--- src/rtl/multicycle_control_unit_if.sv ---
// Control-unit <-> datapath/memory signal bundle for the multi-cycle 16-bit CPU.
// CU_PERF_COUNTERS_EN adds the PERF_W parameter and the cycle/retire counter signals.
interface multicycle_control_unit_if #(
  parameter int unsigned OPCODE_W = 4,
  parameter int unsigned ALUOP_W  = 2
`ifdef CU_PERF_COUNTERS_EN
  , parameter int unsigned PERF_W = 16
`endif
);
  logic                enable;
  logic [OPCODE_W-1:0] opcode;
  logic                zero;
  logic                mem_ready;
  logic                instr_req;
  logic                ir_write;
  logic                pc_write;
  logic                pc_branch;
  logic                mem_read;
  logic                mem_write;
  logic                reg_write;
  logic                reg_dst;
  logic                alu_src;
  logic                mem_to_reg;
  logic [ALUOP_W-1:0]  alu_op;
  logic                illegal;
  logic [2:0]          state;
`ifdef CU_PERF_COUNTERS_EN
  logic [PERF_W-1:0]   cycle_cnt;
  logic [PERF_W-1:0]   retire_cnt;
`endif

  modport master (
    input  enable, opcode, zero, mem_ready,
    output instr_req, ir_write, pc_write, pc_branch, mem_read, mem_write,
    output reg_write, reg_dst, alu_src, mem_to_reg, alu_op, illegal, state
`ifdef CU_PERF_COUNTERS_EN
    , output cycle_cnt, retire_cnt
`endif
  );

  modport slave (
    output enable, opcode, zero, mem_ready,
    input  instr_req, ir_write, pc_write, pc_branch, mem_read, mem_write,
    input  reg_write, reg_dst, alu_src, mem_to_reg, alu_op, illegal, state
`ifdef CU_PERF_COUNTERS_EN
    , input cycle_cnt, retire_cnt
`endif
  );
endinterface

--- src/rtl/multicycle_control_unit.sv ---
// Multi-cycle FETCH/DECODE/EXEC/MEM/WB sequencer with illegal-opcode trap.
// Define CU_PERF_COUNTERS_EN to add the cycle_cnt/retire_cnt performance counters.
module multicycle_control_unit #(
  parameter int unsigned OPCODE_W = 4,
  parameter int unsigned ALUOP_W  = 2
`ifdef CU_PERF_COUNTERS_EN
  , parameter int unsigned PERF_W = 16
`endif
) (
  input  logic                      clk,
  input  logic                      reset,
  multicycle_control_unit_if.master bus
);

  typedef enum logic [2:0] {
    StFetch  = 3'd0,
    StDecode = 3'd1,
    StExec   = 3'd2,
    StMem    = 3'd3,
    StWb     = 3'd4,
    StTrap   = 3'd7
  } state_e;

  typedef enum logic [2:0] {ClsR, ClsI, ClsLw, ClsSw, ClsBeq} cls_e;

  state_e state_q;
  cls_e   cls_q;

  logic opcode_hi;
  generate
    if (OPCODE_W > 4) begin : g_hi
      assign opcode_hi = |bus.opcode[OPCODE_W-1:4];
    end else begin : g_no_hi
      assign opcode_hi = 1'b0;
    end
  endgenerate

  cls_e dec_cls;
  logic dec_ok;
  always_comb begin
    dec_cls = ClsR;
    dec_ok  = 1'b1;
    case (bus.opcode[3:0])
      4'b0000, 4'b0001, 4'b0010: dec_cls = ClsR;
      4'b1001, 4'b1010, 4'b1011: dec_cls = ClsI;
      4'b1100:                   dec_cls = ClsLw;
      4'b1101:                   dec_cls = ClsSw;
      4'b1111:                   dec_cls = ClsBeq;
      default:                   dec_ok  = 1'b0;
    endcase
    if (opcode_hi) dec_ok = 1'b0;
  end

  always_ff @(posedge clk or posedge reset) begin
    if (reset) begin
      state_q <= StFetch;
      cls_q   <= ClsR;
    end else begin
      case (state_q)
        StFetch:  if (bus.enable && bus.mem_ready) state_q <= StDecode;
        StDecode: begin
          if (dec_ok) begin
            cls_q   <= dec_cls;
            state_q <= StExec;
          end else begin
            state_q <= StTrap;
          end
        end
        StExec: begin
          case (cls_q)
            ClsBeq:       state_q <= StFetch;
            ClsLw, ClsSw: state_q <= StMem;
            default:      state_q <= StWb;
          endcase
        end
        StMem:    if (bus.mem_ready) state_q <= (cls_q == ClsLw) ? StWb : StFetch;
        StWb:     state_q <= StFetch;
        StTrap:   state_q <= StTrap;
        default:  state_q <= StFetch;
      endcase
    end
  end

  logic       cls_alu_src;
  logic [1:0] cls_alu_op;
  always_comb begin
    cls_alu_src = 1'b0;
    cls_alu_op  = 2'b00;
    case (cls_q)
      ClsR:         begin cls_alu_src = 1'b0; cls_alu_op = 2'b10; end
      ClsI:         begin cls_alu_src = 1'b1; cls_alu_op = 2'b11; end
      ClsLw, ClsSw: begin cls_alu_src = 1'b1; cls_alu_op = 2'b00; end
      ClsBeq:       begin cls_alu_src = 1'b0; cls_alu_op = 2'b01; end
      default:      ;
    endcase
  end

  logic       instr_req_c, ir_write_c, pc_write_c, pc_branch_c, mem_read_c, mem_write_c;
  logic       reg_write_c, reg_dst_c, alu_src_c, mem_to_reg_c, illegal_c;
  logic [1:0] alu_op_c;
  always_comb begin
    instr_req_c  = 1'b0;
    ir_write_c   = 1'b0;
    pc_write_c   = 1'b0;
    pc_branch_c  = 1'b0;
    mem_read_c   = 1'b0;
    mem_write_c  = 1'b0;
    reg_write_c  = 1'b0;
    reg_dst_c    = 1'b0;
    alu_src_c    = 1'b0;
    mem_to_reg_c = 1'b0;
    illegal_c    = 1'b0;
    alu_op_c     = 2'b00;
    case (state_q)
      StFetch: begin
        instr_req_c = bus.enable;
        ir_write_c  = bus.enable & bus.mem_ready;
        pc_write_c  = bus.enable & bus.mem_ready;
      end
      StExec: begin
        alu_src_c   = cls_alu_src;
        alu_op_c    = cls_alu_op;
        pc_branch_c = (cls_q == ClsBeq) & bus.zero;
      end
      StMem: begin
        alu_src_c   = cls_alu_src;
        alu_op_c    = cls_alu_op;
        mem_read_c  = (cls_q == ClsLw);
        mem_write_c = (cls_q == ClsSw);
      end
      StWb: begin
        alu_src_c    = cls_alu_src;
        alu_op_c     = cls_alu_op;
        reg_write_c  = 1'b1;
        reg_dst_c    = (cls_q == ClsR);
        mem_to_reg_c = (cls_q == ClsLw);
      end
      StTrap:  illegal_c = 1'b1;
      default: ;
    endcase
  end

  // Outputs drop the instant reset rises, even while enable/mem_ready are still high.
  assign bus.instr_req  = instr_req_c  & ~reset;
  assign bus.ir_write   = ir_write_c   & ~reset;
  assign bus.pc_write   = pc_write_c   & ~reset;
  assign bus.pc_branch  = pc_branch_c  & ~reset;
  assign bus.mem_read   = mem_read_c   & ~reset;
  assign bus.mem_write  = mem_write_c  & ~reset;
  assign bus.reg_write  = reg_write_c  & ~reset;
  assign bus.reg_dst    = reg_dst_c    & ~reset;
  assign bus.alu_src    = alu_src_c    & ~reset;
  assign bus.mem_to_reg = mem_to_reg_c & ~reset;
  assign bus.illegal    = illegal_c    & ~reset;
  assign bus.alu_op     = ALUOP_W'(alu_op_c & {2{~reset}});
  assign bus.state      = state_q;

`ifdef CU_PERF_COUNTERS_EN
  logic [PERF_W-1:0] cycle_q, retire_q;
  logic              counting, retiring;

  assign counting = !((state_q == StFetch && !bus.enable) || state_q == StTrap);
  assign retiring = (state_q == StWb)
                  || (state_q == StMem && cls_q == ClsSw && bus.mem_ready)
                  || (state_q == StExec && cls_q == ClsBeq);

  always_ff @(posedge clk or posedge reset) begin
    if (reset) begin
      cycle_q  <= '0;
      retire_q <= '0;
    end else begin
      if (counting) cycle_q  <= cycle_q + PERF_W'(1);
      if (retiring) retire_q <= retire_q + PERF_W'(1);
    end
  end

  assign bus.cycle_cnt  = cycle_q;
  assign bus.retire_cnt = retire_q;
`endif

endmodule

--- src/flat_wrapper.sv ---
// flat-port wrapper written by rule: the top's interface ports become plain ports
module multicycle_control_unit_flat 
#(
  parameter int unsigned OPCODE_W = 4,
  parameter int unsigned ALUOP_W  = 2

)
  (clk, reset, bus_enable, bus_opcode, bus_zero, bus_mem_ready, bus_instr_req, bus_ir_write, bus_pc_write, bus_pc_branch, bus_mem_read, bus_mem_write, bus_reg_write, bus_reg_dst, bus_alu_src, bus_mem_to_reg, bus_alu_op, bus_illegal, bus_state);
  multicycle_control_unit_if #(.OPCODE_W(OPCODE_W), .ALUOP_W(ALUOP_W)) bus_i ();
  input  logic clk;
  input  logic reset;
  input wire logic [$bits(bus_i.enable)-1:0] bus_enable;
  input wire logic [$bits(bus_i.opcode)-1:0] bus_opcode;
  input wire logic [$bits(bus_i.zero)-1:0] bus_zero;
  input wire logic [$bits(bus_i.mem_ready)-1:0] bus_mem_ready;
  output wire logic [$bits(bus_i.instr_req)-1:0] bus_instr_req;
  output wire logic [$bits(bus_i.ir_write)-1:0] bus_ir_write;
  output wire logic [$bits(bus_i.pc_write)-1:0] bus_pc_write;
  output wire logic [$bits(bus_i.pc_branch)-1:0] bus_pc_branch;
  output wire logic [$bits(bus_i.mem_read)-1:0] bus_mem_read;
  output wire logic [$bits(bus_i.mem_write)-1:0] bus_mem_write;
  output wire logic [$bits(bus_i.reg_write)-1:0] bus_reg_write;
  output wire logic [$bits(bus_i.reg_dst)-1:0] bus_reg_dst;
  output wire logic [$bits(bus_i.alu_src)-1:0] bus_alu_src;
  output wire logic [$bits(bus_i.mem_to_reg)-1:0] bus_mem_to_reg;
  output wire logic [$bits(bus_i.alu_op)-1:0] bus_alu_op;
  output wire logic [$bits(bus_i.illegal)-1:0] bus_illegal;
  output wire logic [$bits(bus_i.state)-1:0] bus_state;
  assign bus_i.enable = bus_enable;
  assign bus_i.opcode = bus_opcode;
  assign bus_i.zero = bus_zero;
  assign bus_i.mem_ready = bus_mem_ready;
  assign bus_instr_req = bus_i.instr_req;
  assign bus_ir_write = bus_i.ir_write;
  assign bus_pc_write = bus_i.pc_write;
  assign bus_pc_branch = bus_i.pc_branch;
  assign bus_mem_read = bus_i.mem_read;
  assign bus_mem_write = bus_i.mem_write;
  assign bus_reg_write = bus_i.reg_write;
  assign bus_reg_dst = bus_i.reg_dst;
  assign bus_alu_src = bus_i.alu_src;
  assign bus_mem_to_reg = bus_i.mem_to_reg;
  assign bus_alu_op = bus_i.alu_op;
  assign bus_illegal = bus_i.illegal;
  assign bus_state = bus_i.state;
  multicycle_control_unit #(.OPCODE_W(OPCODE_W), .ALUOP_W(ALUOP_W)) u_core (.clk(clk), .reset(reset), .bus(bus_i));
endmodule
--- config.mk ---
export PLATFORM = asap7
export DESIGN_NAME = multicycle_control_unit_flat
export DESIGN_NICKNAME = d
export VERILOG_FILES = /design/src/rtl/multicycle_control_unit_if.sv /design/src/rtl/multicycle_control_unit.sv /design/src/flat_wrapper.sv
export SDC_FILE = /design/constraint.sdc
export NUM_CORES = 1
export LEC_CHECK = 0
export BUFFER_PORTS_ARGS = -buffer_cell BUFx2_ASAP7_75t_R
export CAP_MARGIN = 5
export CORE_UTILIZATION = 56
export CORNER = BC
export CTS_BUF_LIST = BUFx8_ASAP7_75t_R
export DETAILED_ROUTE_END_ITERATION = 7
export HOLD_SLACK_MARGIN = 5.0
export PLACE_DENSITY = 0.9
export SYNTH_ARGS = -nofsm -noshare
export SYNTH_HDL_FRONTEND = slang
export SYNTH_SLANG_ARGS = --single-unit
--- constraint.sdc ---
# times in ps, capacitances in fF
create_clock -name clk -period 490 [get_ports clk]
set_input_delay 98 -clock clk [delete_from_list [all_inputs] [get_ports clk]]
set_output_delay 98 -clock clk [all_outputs]
set_load 5 [all_outputs]
==> out/results.txt, run 1 <==
Outcome = complete, no violations
Ys Warns = 1
Period minus WS final = 301 ps
Dominant synthesized flop cell = DFFASRHQNx1
Root Buffer = BUFx8
DP HPWL = 160 um
DR DRC count = 0
Critical path capture point type = primary output
Num CTS Buffers = 3
Synth cell types = 30
Setup Skew = 0.424 ps
Worst endpoint required time = 392 ps
Critical Path AT = 203 ps
Via density per instance = 6.14
Worst Tran Pin Value = 82.3 ps
DRT iter0 DRCs = 62
Mean post-synth cell area = 0.113 sq um
Final worst-path cycle share = 61.4%
Clock transition at path regs = 7 ps
Synth area leader = DFFASRHQNx1
Worst R2R Setup Slack = 311 ps
Post-Syn Instances = 86
Max Cap Viol = 0
DRT Wirelength = 208 um
Lkg Pwr = 6.73 nW
Post-synth top area share = 23.4%
Post-CTS Resized = 0
Worst vdd ir = 3.95 mV
Final Hold Viols = 0
Pwr per Cell Area = 16,400 nW/um^2
Final setup fails = 0
Min-Delay Startpoint = u_core.cls_q[1]
WS Path Type = primary input to primary output
Die Width = 6.17 um
Mapped cell area = 9.73 sq um
Fin Hold WS = 57.1 ps
H-tree levels = 1
Seq/Total Area, Yosys = 23.4%
Via count = 866
Final ANT Viol Nets = 0
Fmax = 3320 MHz
Later-pin clock latency in the skew report = 31 ps
Synth top area cells = DFFASRHQNx1 23%, AND3x1 9.0%, AO21x1 6.3%
Crit Path Max Fanout = 8
Die height = 6.17 um
Bufs on Longest Clock Path = 2
Clock tree sinks = 6
Share of layout cells above drive strength 1 = 41.4%
Largest net degree at the start of global routing = 14
Total GRT Usage = 7.63%
Register bit count reported by yosys = 6
Total grt overflow = 0
Main combinational cell family by area after synthesis = simple AND/OR/NAND/NOR gates
Routability cong. = 0.475
Synthesized-area fraction occupied by adder cells = 0%
Detailed Routing Iterations Pass 1 = 4
Final Max Tran Viols = 0
Vias in the first global route = 828
Post-CTS setup buffers = 0
Total core area = 16.6 sq um
CTS tree = done
Worst r2r src = u_core.bus.state[2]
Hold crit path type = register to register
RSZ-0062 raised after global routing = no
CTS hold repair buffers = 0
Critical path launch point type = primary input
CP startpoint = reset
Cell row count = 15
Global-route wire length before repair = 352 um
Simple-Gate Fraction of Synth Area = 37.6%
Initial Util = 58.5%
Setup TNS = 0 ps
DR WL/cell = 1.48 um
XOR/XNOR Fraction of Synth Area = 1.65%
# diodes = 0
Asr flop ratio synth = 100%
Slew headroom = 74.3%
Layout Nets = 122
I/O Pins = 25
PortBufs = 24
Total Die Area = 38.0 sq um
Area delta synth->final = 28.2%
Top cells by count, synth = 10 x AND3x1, 10 x INVx1, 7 x AO21x1, 7 x NOR2x1, 6 x DFFASRHQNx1
Compound-Gate Fraction of Synth Area = 23.2%
[final timing paths]
path / end / cells after the start
setup / recovery: bus_pc_write / 5
hold / removal: u_core.cls_q[1] / 1
setup reg to reg: u_core.cls_q[1] / 4
hold reg to reg: u_core.cls_q[1] / 1
max in group asynchronous: u_core.bus.state[0] / 2
min in group asynchronous: u_core.bus.state[1] / 2
[routing by layer]
layer / global-route usage (%) / wire (um)
M2: 16.2 / 75
M3: 13.8 / 95
M4: 3.66 / 24
M5: 4.13 / 13
M6: 0 / 0
M7: 0 / 0
[where the power goes]
| part | leakage, nW | internal, mW | total, mW | switching [mW] |
|---|---|---|---|---|
| combinational | 5.61 | 0.0561 | 0.110 | 0.0536 |
| sequential | 0.662 | 0.0299 | 0.0588 | 0.0290 |
| clock | 0.457 | 0.0275 | 0.0353 | 0.00773 |
[flip-flops by register name, summed over array words and instances (netlist names)]
register,count
u_core.bus.state,3
u_core.cls_q,3
[cell usage in the layout (no fill, tap or decap), types with 2 or more instances in the layout]
| cell type | netlist | routed |
|---|---|---|
| NAND2x1 | 3 | 3 |
| BUFx8 | 0 | 3 |
| AO21x1 | 7 | 7 |
| DFFASRHQNx1 | 6 | 6 |
| AND5x1 | 3 | 3 |
| AND3x2 | 2 | 2 |
| OA21x2 | 3 | 3 |
| INVx2 | 2 | 2 |
| NOR2x1 | 7 | 7 |
| AND3x1 | 10 | 10 |
| INVx1 | 10 | 10 |
| AO32x1 | 5 | 5 |
| AND2x2 | 5 | 5 |
| TIEHIx1 | 1 | 6 |
| BUFx2 | 3 | 24 |
| OR3x1 | 2 | 2 |
[critical path: stages]
cell	delay [ps]
BUFx2	14
INVx1	25
AND3x2	29
AND2x2	16
BUFx2	19
[cell type report]
cell class / count / area [sq um]
multi-input combinational: 59 / 6.08
fill: 98 / 4.16
sequential: 6 / 2.27
timing repair buffer: 24 / 1.75
tap: 30 / 0.875
inverter: 13 / 0.700
clock buffer: 3 / 0.525
tie: 6 / 0.262
[stage by stage]
step	cells	instance area (sq um)	total power [mW]	setup slack [ps]	utilization, %
finish	141	12.5	0.204	189	75.0
global route	141	12.5	0.210	184	75.0
CTS	141	12.5	0.203	189	75.0
detailed placement	138	11.9	0.168	190	71.8
global placement	138	11.9	0.166	191	71.8
floorplan	91	9.94	0.158	193	-
[kinds of logic after synthesis]
logic type,Yosys count
buffers and inverters,20
AO/OA/AOI/OAI,20
AND/OR/NAND/NOR,38
flip-flops,6
other,1
XOR/XNOR,1
Power figures use the tool's default switching activity.
==> run 2, diff against run 1 <==
--- a/config.mk
+++ b/config.mk
@@ -7,12 +7,12 @@
 export LEC_CHECK = 0
 export BUFFER_PORTS_ARGS = -buffer_cell BUFx2_ASAP7_75t_R
 export CAP_MARGIN = 5
-export CORE_UTILIZATION = 56
+export CORE_UTILIZATION = 47
 export CORNER = BC
 export CTS_BUF_LIST = BUFx8_ASAP7_75t_R
 export DETAILED_ROUTE_END_ITERATION = 7
 export HOLD_SLACK_MARGIN = 5.0
-export PLACE_DENSITY = 0.9
+export PLACE_DENSITY = 0.81
 export SYNTH_ARGS = -nofsm -noshare
 export SYNTH_HDL_FRONTEND = slang
 export SYNTH_SLANG_ARGS = --single-unit
==> constraint.sdc (replaced) <==
# times in ps, capacitances in fF
create_clock -name clk -period 269 [get_ports clk]
set_input_delay 53.8 -clock clk [delete_from_list [all_inputs] [get_ports clk]]
set_output_delay 53.8 -clock clk [all_outputs]
set_load 5 [all_outputs]
==> out/results.txt, run 2 (same netlist as run 1, synthesis figures left out) <==
Outcome = complete, no violations
Final setup fails = 0 (unchanged)
Detailed Routing Iterations Pass 1 = 2 (-2)
PortBufs = 24 (unchanged)
Initial Util = 50.2% (-8.3 points)
Placed cell count = 141 (+2.2%)
Pwr per Cell Area = 29,700 nW/um^2 (+82%)
Critical path launch point type = register
Crit Path Max Fanout = 13 (+5)
I/O Pins = 25 (unchanged)
Cell row count = 16 (+1)
Later-pin clock latency in the skew report = 31 ps (about the same)
R2R cell count = 4 (unchanged)
Total core area = 19.4 sq um (+16%)
Fin area = 12.6 sq um (+1.2%)
Placed Instance Area = 12.1 sq um (+1.2%)
Clock tree sinks = 6 (unchanged)
Hold crit path type = primary input to asynchronous set/reset pin
Final Max Tran Viols = 0 (unchanged)
Critical path capture point type = primary output
Die height = 6.55 um (+6.2%)
CTS tree = done
Final worst-path cycle share = 93.0%
Lkg Pwr = 6.84 nW (+1.7%)
DR WL/cell = 1.38 um (-6.8%)
Most frequent cells in the layout = 24 x BUFx2, 10 x INVx1, 10 x AND3x1
Worst endpoint required time = 215 ps (-177 ps)
H-tree levels = 1 (unchanged)
Final std cells w/o fill = 144 (+2.1%)
Post-CTS Resized = 0 (unchanged)
Worst Tran Pin Value = 82.3 ps (+0.00284 ps)
DR DRC count = 0 (unchanged)
Total GRT Usage = 6.17% (-1.5 points)
Setup Skew = 0.610 ps (+0.186 ps)
Period minus WS final = 250 ps
DRT iter0 DRCs = 37 (-40%)
Slew headroom = 74.3% (about the same)
Root Buffer = BUFx8
Fin Hold WS = 35.6 ps (-21.6 ps)
CTS hold repair buffers = 0 (unchanged)
Routability cong. = 0.487 (+2.4%)
RSZ-0062 raised after global routing = no
Worst vdd ir = 6.74 mV (+71%)
DRT Wirelength = 198 um (-4.8%)
Via density per instance = 6.05 (-1.5%)
Commonest non-fill, non-tap cell in the layout = BUFx2
Total Die Area = 42.9 sq um (+13%)
Final ANT Viol Nets = 0 (unchanged)
Vias in the first global route = 826 (-0.24%)
Clock transition at path regs = 7 ps (about the same)
Final Hold Viols = 0 (unchanged)
Die Width = 6.55 um (+6.2%)
Via count = 871 (+0.58%)
Max Cap Viol = 0 (unchanged)
Post-CTS setup buffers = 0 (unchanged)
# diodes = 0 (unchanged)
DP HPWL = 162 um (+1.0%)
Layout Nets = 123 (+0.82%)
Reg2reg end = u_core.cls_q[1]
Fmax = 4000 MHz
Core Util, Final = 65.1% (-9.9 points)
Critical Path AT = 196 ps (-7 ps)
WS Path Type = register to primary output
Global-route wire length before repair = 338 um (-4.0%)
Bufs on Longest Clock Path = 2 (unchanged)
Largest net degree at the start of global routing = 14 (unchanged)
Worst r2r src = u_core.bus.state[2]
Num CTS Buffers = 3 (unchanged)
Total grt overflow = 0 (unchanged)
Area delta synth->final = 29.7%
Share of layout cells above drive strength 1 = 42.0% (+0.52 points)
Worst R2R Setup Slack = 91 ps (-220 ps)
Fillcell total = 126 (+29%)
Setup TNS = 0 ps (unchanged)
==> run 2: cell types whose count changed in the layout (fill, tap and decap cells not counted), sizes merged <==
cell | before | now
BUF | 27 | 28
==> run 2: layout make-up <==
class	instances	area [sq um]	share of cell area, %
Tie cell	6	0.262	2.08
Sequential cell	6	2.27	18.0
Multi-Input combinational cell	59	6.08	48.2
Tap cell	32	0.933	7.40
Timing Repair Buffer	25	1.84	14.6
Clock buffer	3	0.525	4.16
Inverter	13	0.700	5.55
==> run 2: how the worst max path moves through the flow <==
stage                          endpoint                start  cells past startpoint  slack, ps
after floorplan            bus_pc_write  u_core.bus.state[0]                      5         46
after global placement      bus_alu_src  u_core.bus.state[2]                      5         55
after detailed placement    bus_alu_src  u_core.bus.state[2]                      5         53
after CTS                   bus_alu_src  u_core.bus.state[2]                      5         20
after global routing      bus_alu_op[1]  u_core.bus.state[2]                      5         14
final                     bus_alu_op[1]  u_core.bus.state[2]                      5         19
==> run 2: worst max-delay path, stage by stage (launching register included) <==
cell	delay, ps
DFFASRHQNx1	71
INVx2	18
AND3x1	19
OA21x2	18
AND3x1	18
BUFx2	19
==> run 2: report_power, final <==
group	switching (mW)	internal (mW)	total, mW
combinational	0.105	0.105	0.210
sequential	0.0463	0.0544	0.101
clock	0.0137	0.0502	0.0639
==> run 2: metal layers <==
| metal | wire [um] | track usage [%] | vias to the layer above |
|---|---|---|---|
| M5 | 13 | 4.61 | 0 |
| M1 | - | - | 349 |
| M4 | 19 | 1.00 | 14 |
| M6 | 0 | 0 | 0 |
| M7 | 0 | 0 | - |
| M2 | 69 | 12.4 | 448 |
| M3 | 95 | 12.1 | 60 |
==> run 2: stage by stage <==
stage,power [mW],setup slack [ps]
final,0.374,18.9
after floorplan,0.288,45.8
after global placement,0.308,55.3
after detailed placement,0.309,53.3
after CTS,0.374,19.9
after global routing,0.386,14.4
==> run 3, diff against run 2 <==
==> constraint.sdc (replaced) <==
# times in ps, capacitances in fF
create_clock -name clk -period 269 [get_ports clk]
set_input_delay 80.7 -clock clk [delete_from_list [all_inputs] [get_ports clk]]
set_output_delay 80.7 -clock clk [all_outputs]
set_load 5 [all_outputs]
==> out/results.txt, run 3 (same netlist as run 1, synthesis figures left out) <==
I/O Pins = 25 (unchanged)
CTS tree = done
Lkg Pwr = 7.76 nW (+13%)
Max Cap Viol = 0 (unchanged)
Root Buffer = BUFx8
PortBufs = 24 (unchanged)
Area delta synth->final = 37.3%
Final worst-path cycle share = 98.1% (+5.1 points)
Setup TNS = 0 ps (unchanged)
Final setup fails = 0 (unchanged)
H-tree levels = 1 (unchanged)
Die height = 6.55 um (unchanged)
WP buf/inv = 1 (-1)
Initial Util = 50.2% (unchanged)
Worst endpoint required time = 188 ps (-27 ps)
Layout Nets = 130 (+5.7%)
Bufs on Longest Clock Path = 2 (unchanged)
Routability cong. = 0.478 (-1.8%)
# diodes = 0 (unchanged)
Clock transition at path regs = 7 ps (about the same)
Period minus WS final = 264 ps (+13.7 ps)
Total Die Area = 42.9 sq um (unchanged)
Total grt overflow = 0 (unchanged)
Commonest non-fill, non-tap cell in the layout = BUFx2
Slew headroom = 78.6% (+4.3 points)
Crit Path Max Fanout = 7 (-6)
M4 Use GR = 1.10% (+0.10 points)
WS Path Type = register to primary output
Clock tree sinks = 6 (unchanged)
Gr busiest metal = M2
Worst Tran Pin Value = 68.5 ps (-13.8 ps)
Slowest library cell on the worst path = DFFASRHQNx1
Setup Skew = 0.551 ps (-0.0588 ps)
Fillcell total = 113 (-10%)
Via count = 925 (+6.2%)
M3 Use GR = 13.0% (+0.90 points)
Final Max Tran Viols = 0 (unchanged)
DR DRC count = 0 (unchanged)
Sequential Power Share = 20.7% (-6.2 points)
Later-pin clock latency in the skew report = 31 ps (about the same)
Critical Path AT = 183 ps (-13 ps)
Largest net degree at the start of global routing = 11 (-3)
Detailed Routing Iterations Pass 1 = 2 (unchanged)
Final ANT Viol Nets = 0 (unchanged)
NetSw = 0.170 mW (+3.5%)
Outcome = complete, no violations
Critical path capture point type = primary output
RSZ-0062 raised after global routing = no
Pwr per Cell Area = 29,900 nW/um^2 (+0.69%)
DRT iter0 DRCs = 40 (+8.1%)
DRT Wirelength = 209 um (+5.6%)
Num CTS Buffers = 3 (unchanged)
Top Family by Delay on Critical Path = flip-flops
Total GRT Usage = 6.73% (+0.56 points)
CTS hold repair buffers = 0 (unchanged)
Vias in the first global route = 863 (+4.5%)
Worst vdd ir = 8.86 mV (+31%)
Share of layout cells above drive strength 1 = 45.4% (+3.4 points)
Combinational share of power = 63.5% (+7.4 points)
Cell row count = 16 (unchanged)
Crit-path max cell delay = 67 ps (-4 ps)
Via density per instance = 6.13 (+1.3%)
Sw Ratio = 42.7% (-1.3 points)
M2 usage = 13.9% (+1.5 points)
Hold crit path type = register to register
Global-route wire length before repair = 367 um (+8.6%)
Placed cell count = 146 (+3.5%)
DP HPWL = 170 um (+5.3%)
CP Cell Sequence = AND3x1 > AND3x2 > AND2x2 > BUFx3
Most frequent cells in the layout = 19 x BUFx2, 12 x BUFx3, 10 x INVx1, 10 x AND3x1
Critical path launch point type = register
Fmax = 3790 MHz (-5.2%)
Internal Power = 0.229 mW (+9.1%)
Total core area = 19.4 sq um (unchanged)
Clock share of power = 15.9% (-1.2 points)
Final std cells w/o fill = 151 (+4.9%)
DR WL/cell = 1.38 um (+0.66%)
Die Width = 6.55 um (unchanged)
Final Hold Viols = 0 (unchanged)
run 3: power groups by stage:
stage | Clock, mW | Sequential [mW] | Combinational, mW
after floorplan | 0 | 0.0634 | 0.224
after global placement | 0 | 0.0864 | 0.236
after detailed placement | 0 | 0.0868 | 0.238
after CTS | 0.0637 | 0.0863 | 0.240
after global routing | 0.0660 | 0.0839 | 0.263
final | 0.0634 | 0.0825 | 0.253
run 3: through the flow:
stage	hold slack, ps	cell area (sq um)	total power, mW	setup slack, ps	utilization [%]
CTS	53.6	13.0	0.390	1.90	67.4
finish	53.0	13.4	0.399	5.14	69.0
global route	55.1	13.4	0.412	0.589	69.0
detailed placement	53.0	12.5	0.324	15.2	64.7
global placement	52.5	12.5	0.322	15.9	64.7
floorplan	49.2	9.94	0.288	6.20	-
run 3: layout make-up:
class	count	area, sq um	area share, %
multi-input cells	59	6.08	45.5
clock buffers	3	0.525	3.93
repair buffers	32	2.58	19.3
tie cells	6	0.262	1.97
inverters	13	0.700	5.24
well taps	32	0.933	6.99
flip-flops and latches	6	2.27	17.0
run 3: layer usage:
layer / routed length, um / part of all wire (%)
M7: 0 / 0
M6: 0 / 0
M5: 14 / 6.7
M4: 15 / 7.2
M3: 107 / 51
M2: 73 / 35
run 3: worst paths after layout:
check | from | endpoint | slack [ps] | depth (start not counted)
min in group asynchronous | reset | u_core.bus.state[0] | 72 | 3
max in group asynchronous | reset | u_core.cls_q[0] | 183 | 3
worst max register to register | u_core.bus.state[0] | u_core.bus.state[2] | 100 | 5
worst max-delay path | u_core.bus.state[1] | bus_pc_write | 5 | 4
worst min-delay path | u_core.cls_q[2] | u_core.cls_q[2] | 53 | 2
worst min register to register | u_core.cls_q[2] | u_core.cls_q[2] | 53 | 2
run 3: tightest hold or removal path, cell delays in order (launching register included):
cell and delay, ps:
DFFASRHQNx1 39, INVx1 10, AO22x2 15
run 3: repair_timing:
item | CTS | global route
endpoints found under the hold margin | 0 | 0
setup buffers | 0 | 2
endpoints found under the setup margin | 0 | 5
resized for setup | 0 | 5
